`src/rtl/uart_pkg.sv`:
```
// uart_pkg
//   Shared definitions for the UART blocks: receiver state encoding, data
//   width, and the baud-timing helpers (also used by the future transmitter).
//   Optional feature macro: UART_RX_PARITY_EN (adds the PARITY state).
package uart_pkg;

    localparam int UART_DATA_WIDTH = 8;

    typedef enum logic [2:0] {
        ST_IDLE   = 3'd0,
        ST_START  = 3'd1,
        ST_DATA   = 3'd2,
        ST_STOP   = 3'd3
`ifdef UART_RX_PARITY_EN
        ,
        ST_PARITY = 3'd4
`endif
    } uart_state_e;

    // Clock cycles per bit, integer-truncated.
    function automatic int symbol_edge_time(input int clock_freq, input int baud_rate);
        return clock_freq / baud_rate;
    endfunction

    // Cycles from a start edge to mid-bit.
    function automatic int sample_time(input int clock_freq, input int baud_rate);
        return symbol_edge_time(clock_freq, baud_rate) / 2;
    endfunction

endpackage

```
`src/rtl/synchronizer.sv`:
```
// synchronizer
//   Flop chain for bringing an asynchronous level into the clk domain.
//   Resets to 1 so an idle-high serial line does not look like an edge.
// Ports:
//   clk   core clock
//   rst   asynchronous active-low reset
//   d     asynchronous input
//   q     synchronised output (DEPTH cycles of latency)
module synchronizer #(
    parameter int DEPTH = 2
) (
    input  logic clk,
    input  logic rst,
    input  logic d,
    output logic q
);

    logic [DEPTH-1:0] chain;

    always_ff @(posedge clk or negedge rst) begin
        if (!rst) chain <= '1;
        else      chain <= {chain[DEPTH-2:0], d};
    end

    assign q = chain[DEPTH-1];

endmodule

```
`src/rtl/uart_receiver.sv`:
```
// uart_receiver
//   8N1 serial deframer (8E1 when UART_RX_PARITY_EN is defined) with a
//   one-entry valid/ready holding register for the CPU's UART loads.
// Ports:
//   clk             core clock
//   rst             asynchronous active-low reset
//   serial_in       raw RX line, idles high, asynchronous to clk
//   data_out        received byte, LSB first on the wire
//   data_out_valid  data_out holds an unconsumed byte
//   data_out_ready  consumer takes the byte this cycle
//   frame_err       1-cycle pulse on bad stop bit (or parity mismatch)
//   overrun_err     1-cycle pulse when a good byte is dropped (register full)
// Optional feature macro: UART_RX_PARITY_EN (even parity bit after data bit 7).
module uart_receiver
    import uart_pkg::*;
#(
    parameter int CLOCK_FREQ = 50_000_000,
    parameter int BAUD_RATE  = 115_200
) (
    input  logic                       clk,
    input  logic                       rst,
    input  logic                       serial_in,
    output logic [UART_DATA_WIDTH-1:0] data_out,
    output logic                       data_out_valid,
    input  logic                       data_out_ready,
    output logic                       frame_err,
    output logic                       overrun_err
);

    localparam int SYMBOL_EDGE_TIME = symbol_edge_time(CLOCK_FREQ, BAUD_RATE);
    localparam int SAMPLE_TIME      = sample_time(CLOCK_FREQ, BAUD_RATE);
    localparam int CNT_W            = $clog2(SYMBOL_EDGE_TIME);

    localparam logic [CNT_W-1:0] MID_CNT = CNT_W'(SAMPLE_TIME - 1);
    localparam logic [CNT_W-1:0] END_CNT = CNT_W'(SYMBOL_EDGE_TIME - 1);

    logic                       rx_sync;
    logic                       rx_prev;
    uart_state_e                state, state_nxt;
    logic [CNT_W-1:0]           cnt;
    logic [2:0]                 bit_cnt;
    logic [UART_DATA_WIDTH-1:0] shift_q;
    logic                       byte_done;
    logic                       cnt_clr, shift_en, stop_smp;
    logic                       frame_good;

    synchronizer #(.DEPTH(2)) u_sync (
        .clk (clk),
        .rst (rst),
        .d   (serial_in),
        .q   (rx_sync)
    );

    // Previous synchronised value, for falling-edge detection in IDLE.
    always_ff @(posedge clk or negedge rst) begin
        if (!rst) rx_prev <= 1'b1;
        else      rx_prev <= rx_sync;
    end

`ifdef UART_RX_PARITY_EN
    logic par_smp;
    logic par_err;

    // Even parity: data bits plus parity bit must XOR to zero.
    always_ff @(posedge clk or negedge rst) begin
        if (!rst)         par_err <= 1'b0;
        else if (par_smp) par_err <= (^shift_q) ^ rx_sync;
    end

    assign frame_good = rx_sync && !par_err;
`else
    assign frame_good = rx_sync;
`endif

    always_ff @(posedge clk or negedge rst) begin
        if (!rst) state <= ST_IDLE;
        else      state <= state_nxt;
    end

    always_comb begin
        state_nxt = state;
        cnt_clr   = 1'b0;
        shift_en  = 1'b0;
        stop_smp  = 1'b0;
`ifdef UART_RX_PARITY_EN
        par_smp   = 1'b0;
`endif
        case (state)
            ST_IDLE: begin
                if (rx_prev && !rx_sync) begin
                    cnt_clr   = 1'b1;
                    state_nxt = ST_START;
                end
            end
            ST_START: begin
                // Mid start bit: a high line here was only a glitch.
                if (cnt == MID_CNT) begin
                    cnt_clr   = 1'b1;
                    state_nxt = rx_sync ? ST_IDLE : ST_DATA;
                end
            end
            ST_DATA: begin
                if (cnt == END_CNT) begin
                    cnt_clr  = 1'b1;
                    shift_en = 1'b1;
                    if (bit_cnt == 3'd7) begin
`ifdef UART_RX_PARITY_EN
                        state_nxt = ST_PARITY;
`else
                        state_nxt = ST_STOP;
`endif
                    end
                end
            end
`ifdef UART_RX_PARITY_EN
            ST_PARITY: begin
                if (cnt == END_CNT) begin
                    cnt_clr   = 1'b1;
                    par_smp   = 1'b1;
                    state_nxt = ST_STOP;
                end
            end
`endif
            ST_STOP: begin
                // Leaving at mid stop bit gives half a bit of slack before
                // a back-to-back start edge.
                if (cnt == END_CNT) begin
                    cnt_clr   = 1'b1;
                    stop_smp  = 1'b1;
                    state_nxt = ST_IDLE;
                end
            end
            default: state_nxt = ST_IDLE;
        endcase
    end

    always_ff @(posedge clk or negedge rst) begin
        if (!rst) begin
            cnt     <= '0;
            bit_cnt <= 3'd0;
            shift_q <= '0;
        end else begin
            if (cnt_clr)              cnt <= '0;
            else if (state != ST_IDLE) cnt <= cnt + 1'b1;

            if (state == ST_START)    bit_cnt <= 3'd0;
            else if (shift_en)        bit_cnt <= bit_cnt + 3'd1;

            // LSB arrives first, so shift in at the top.
            if (shift_en) shift_q <= {rx_sync, shift_q[UART_DATA_WIDTH-1:1]};
        end
    end

    always_ff @(posedge clk or negedge rst) begin
        if (!rst) begin
            byte_done <= 1'b0;
            frame_err <= 1'b0;
        end else begin
            byte_done <= stop_smp && frame_good;
            frame_err <= stop_smp && !frame_good;
        end
    end

    // Holding register. A byte completing while the old one is being taken
    // replaces it without loss; otherwise a full register drops the new one.
    always_ff @(posedge clk or negedge rst) begin
        if (!rst) begin
            data_out       <= '0;
            data_out_valid <= 1'b0;
            overrun_err    <= 1'b0;
        end else begin
            overrun_err <= 1'b0;
            if (byte_done) begin
                if (!data_out_valid || data_out_ready) begin
                    data_out       <= shift_q;
                    data_out_valid <= 1'b1;
                end else begin
                    overrun_err <= 1'b1;
                end
            end else if (data_out_valid && data_out_ready) begin
                data_out_valid <= 1'b0;
            end
        end
    end

endmodule

```
`config.mk`:
```
export PLATFORM = ihp-sg13g2
export DESIGN_NAME = uart_receiver
export DESIGN_NICKNAME = d
export VERILOG_FILES = /design/src/rtl/uart_pkg.sv /design/src/rtl/synchronizer.sv /design/src/rtl/uart_receiver.sv
export SDC_FILE = /design/constraint.sdc
export NUM_CORES = 1
export LEC_CHECK = 0
export BUFFER_PORTS_ARGS = -buffer_cell sg13g2_buf_1
export CAP_MARGIN = 20
export CORE_MARGIN = 20
export CORE_UTILIZATION = 52
export DETAILED_ROUTE_END_ITERATION = 10
export PLACE_DENSITY_LB_ADDON = 0.05
export SYNTH_ARGS = -nofsm -noshare
export SYNTH_HDL_FRONTEND = slang
export SYNTH_SLANG_ARGS = --single-unit
```
`constraint.sdc`:
```
create_clock -name clk -period 0.97 [get_ports clk]
set_input_delay 0.097 -clock clk [delete_from_list [all_inputs] [get_ports clk]]
set_output_delay 0.097 -clock clk [all_outputs]
set_load 0.01 [all_outputs]
```
==> flow_summary.yaml <==
sta:
  fin_skew_ps: 6.87
  report.final.setup_viol: 19
  fin_tns_setup_ps: -697
  clock.fmax_mhz: 978
  min_period_over_period: 1.05
  fanout_violations: 0
  timing.final.ws_setup_ps: -52.7
  period_needed_ps: 1020
  worst-slew-pin-transition_ps: 302
  final_report_max_slew_violation_count: 0
  slew-limit-headroom: 0.880
  hold_viol: 0
  grt_setup_unrepaired: "yes"
power:
  cell_internal_pwr_mw: 2.85
  netSwitchingPower_mw: 0.688
  powerDensity_mw_per_mm2: 974
  power_frac_clock: 0.203
  leakage_nw: 135
  comb_power_share: 0.141
  p_seq_frac: 0.656
  power.switching_fraction: 0.194
  vdd_ir_drop_max_mv: 5.26
cells_and_area:
  num_antenna_cells: 0
  layout.cells.non_filler: 211
  finalNetCount: 212
  area.growth.synth_to_final_pct: 20.5
  drive_gt1_frac: 0.161
worst_setup_path:
  worstPathMaxFanout: 8
  crit_path_cell_trace: "or2_1 > nor4_2 > nand3_1 > buf_4 > mux2_1"
  worst-r2r-setup-slack_ps: -50
  worst_endpoint_data_arrival_time_ps: 1120
  required_time_of_the_critical_path_ps: 1070
  end_kind: "flop"
  critPathSlowestCell: "sg13g2_dfrbpq_1"
  worst_path_largest_cell_delay_ps: 200
  cp-start-kind: "flop"
  worst-setup-path-type: "reg2reg"
  reg2regPathDepth: 5
  worstReg2RegEnd: "shift_q[4]"
  r2r-start: "cnt[6]"
run_status:
  run_status: "finished with violations"
  violated_checks: "negative setup slack"
die:
  floorplan.die.height_um: 116
  fp.dieW_um: 116
  floorplan.io_pins: 15
  row_count: 19
  tap_cells: 0
  floorplan.core_area_mm2: 0.00545
  die-area_mm2: 0.0135
  floorplan.initialDensity: 0.554
synthesis:
  post_synthesis_cell_area_mm2: 0.00302
  postSynth.topFlopCell: "sg13g2_dfrbpq_1"
  postSynthRegisterBits: 37
  yosysSeqAreaShare: 0.601
  post-synth-top-count-cell: "sg13g2_dfrbpq_1"
  number_of_synthesis_warnings: 1
  synth.top_cells.by_area: "sg13g2_dfrbpq_1, sg13g2_mux2_1, sg13g2_o21ai_1"
  netlist-cell-type-count: 25
  syn-num-nets: 152
  synth_top_area_share: 0.601
  synth_area_per_cell_um2: 20.4
  synthCells: 148
  yosys.area.top_type: "sg13g2_dfrbpq_1"
  synth.top_cells.by_count: "sg13g2_dfrbpq_1, sg13g2_mux2_1, sg13g2_inv_1, sg13g2_o21ai_1, sg13g2_nand2_1"
clock_tree:
  clock_latency_ps: 220
  htreeDepth: 3
  clk_transition_reported_paths_ps: 40
  numCtsBuffers: 9
  cts_tree: "built"
  clock_tree.buffer_depth: 2
  ctsRootBufferMaster: "sg13g2_buf_4"
  numClockSinks: 37
routing:
  postRouteWirelength_mm: 4.61
  post-route-drc-count: 0
  dr_wl_metal3_mm: 1.91
  dr.pass1.iters: 4
  initialDrtViolationCount: 73
  routedLengthmetal2_mm: 2.56
  avgRoutedWirePerCell_um: 21.9
  final_antenna_net_count: 0
  detail_route.vias_per_cell: 6.06
  detailroute.wirelength.metal4_um: 138
  dr_total_vias: 1278
min_path:
  worstHoldPathType: "in2reg"
  min_delay_worst_endpoint: "overrun_err"
  worstHoldPathCells: 3
  timing.hold.worst.start: "data_out_ready"
placement:
  placed_cells_incl_taps: 193
  gp_congestion: 0.510
  dpl.hpwl_mm: 3.41
  place.port_buffers: 14
global_routing:
  wire_length_of_the_first_global_routing_pass_mm: 7.81
  antenna_found_initial: 0
  grt-ovfl-total: 0
  grt_max_degree: 9
  first_global_vias: 1300
  grt_usage: 0.0508
flow_run:
  max_cap_violations: 0
## area by class of cell
type	count	area (um2)
Timing Repair Buffer	55	466
Multi-Input combinational cell	95	1130
Fill cell	256	1810
Inverter	10	54.4
Sequential cell	37	1820
Clock buffer	11	145
Clock inverter	3	16.3
## sequential cells by signal (all words and copies together), names as in the netlist
| register | count |
|---|---|
| cnt | 9 |
| data_out | 8 |
| shift_q | 8 |
| bit_cnt | 3 |
| state | 2 |
| u_sync.chain | 2 |
| byte_done | 1 |
| data_out_valid | 1 |
| frame_err | 1 |
| overrun_err | 1 |
| rx_prev | 1 |
## cell usage in the layout (no fill, tap or decap), types with 6 or more instances in the layout
master,netlist,routed
sg13g2_buf_2,1,10
sg13g2_o21ai_1,10,10
sg13g2_nand2_1,8,7
sg13g2_dfrbpq_1,37,32
sg13g2_mux2_1,18,18
sg13g2_buf_1,4,43
sg13g2_inv_1,10,13
sg13g2_buf_4,1,10
sg13g2_a22oi_1,6,6
## power by group through the flow
| stage | Sequential, mW | Clock [mW] | Combinational [mW] |
|---|---|---|---|
| after floorplan | 2.36 | 0 | 0.215 |
| after global placement | 2.33 | 0 | 0.427 |
| after detailed placement | 2.34 | 0 | 0.453 |
| after CTS | 2.32 | 0.744 | 0.475 |
| after global routing | 2.33 | 0.800 | 0.560 |
| final | 2.32 | 0.720 | 0.499 |
## how the worst max path moves through the flow
stage / end / startpoint / cells after the start / slack, ps
floorplan: bit_cnt[0] / cnt[0] / 5 / -60
global placement: cnt[7] / cnt[7] / 6 / -90
detailed placement: cnt[3] / cnt[0] / 6 / -60
CTS: shift_q[2] / cnt[5] / 5 / -70
global route: shift_q[5] / cnt[0] / 5 / -150
finish: shift_q[4] / cnt[6] / 5 / -50
## per-layer routing
| metal | global-route usage | share of wire |
|---|---|---|
| Metal5 | 0 | 0 |
| Metal4 | 0 | 0.030 |
| Metal3 | 0.0740 | 0.41 |
| Metal2 | 0.138 | 0.56 |
## what timing repair did
| item | 4_1_cts | 5_1_grt |
|---|---|---|
| cloned | 0 | 0 |
| endpoints found under the setup margin | 23 | 24 |
| endpoints found under the hold margin | 1 | 0 |
| pin swaps | 13 | 3 |
| setup buffers | 3 | 1 |
| hold buffers | 1 | 0 |
| gates resized for setup | 5 | 5 |
## cells by family after synthesis
kind of cell / synth area share
buffers and inverters: 0.0355
flip-flops: 0.601
XOR/XNOR: 0.00963
AND/OR/NAND/NOR: 0.155
multiplexers: 0.108
AO/OA/AOI/OAI: 0.0902
## critical path, delay by kind of cell, from the launching register on
kind	cells	cell delay, ps
flops	1	200
mux	1	130
buf+inv	1	130
simple gates	3	430
## stage by stage
step,setup slack [ps],power [mW],instance area (um2),util,hold slack (ps)
after global routing,-148,3.69,3630,0.667,78.1
after floorplan,-63.4,2.58,3020,-,148
after CTS,-66.7,3.54,3610,0.663,72.2
final,-52.7,3.54,3630,0.667,80.0
after detailed placement,-64.6,2.79,3390,0.623,191
after global placement,-92.4,2.76,3390,0.623,189
No activity file was read; power rests on OpenSTA's default activity.
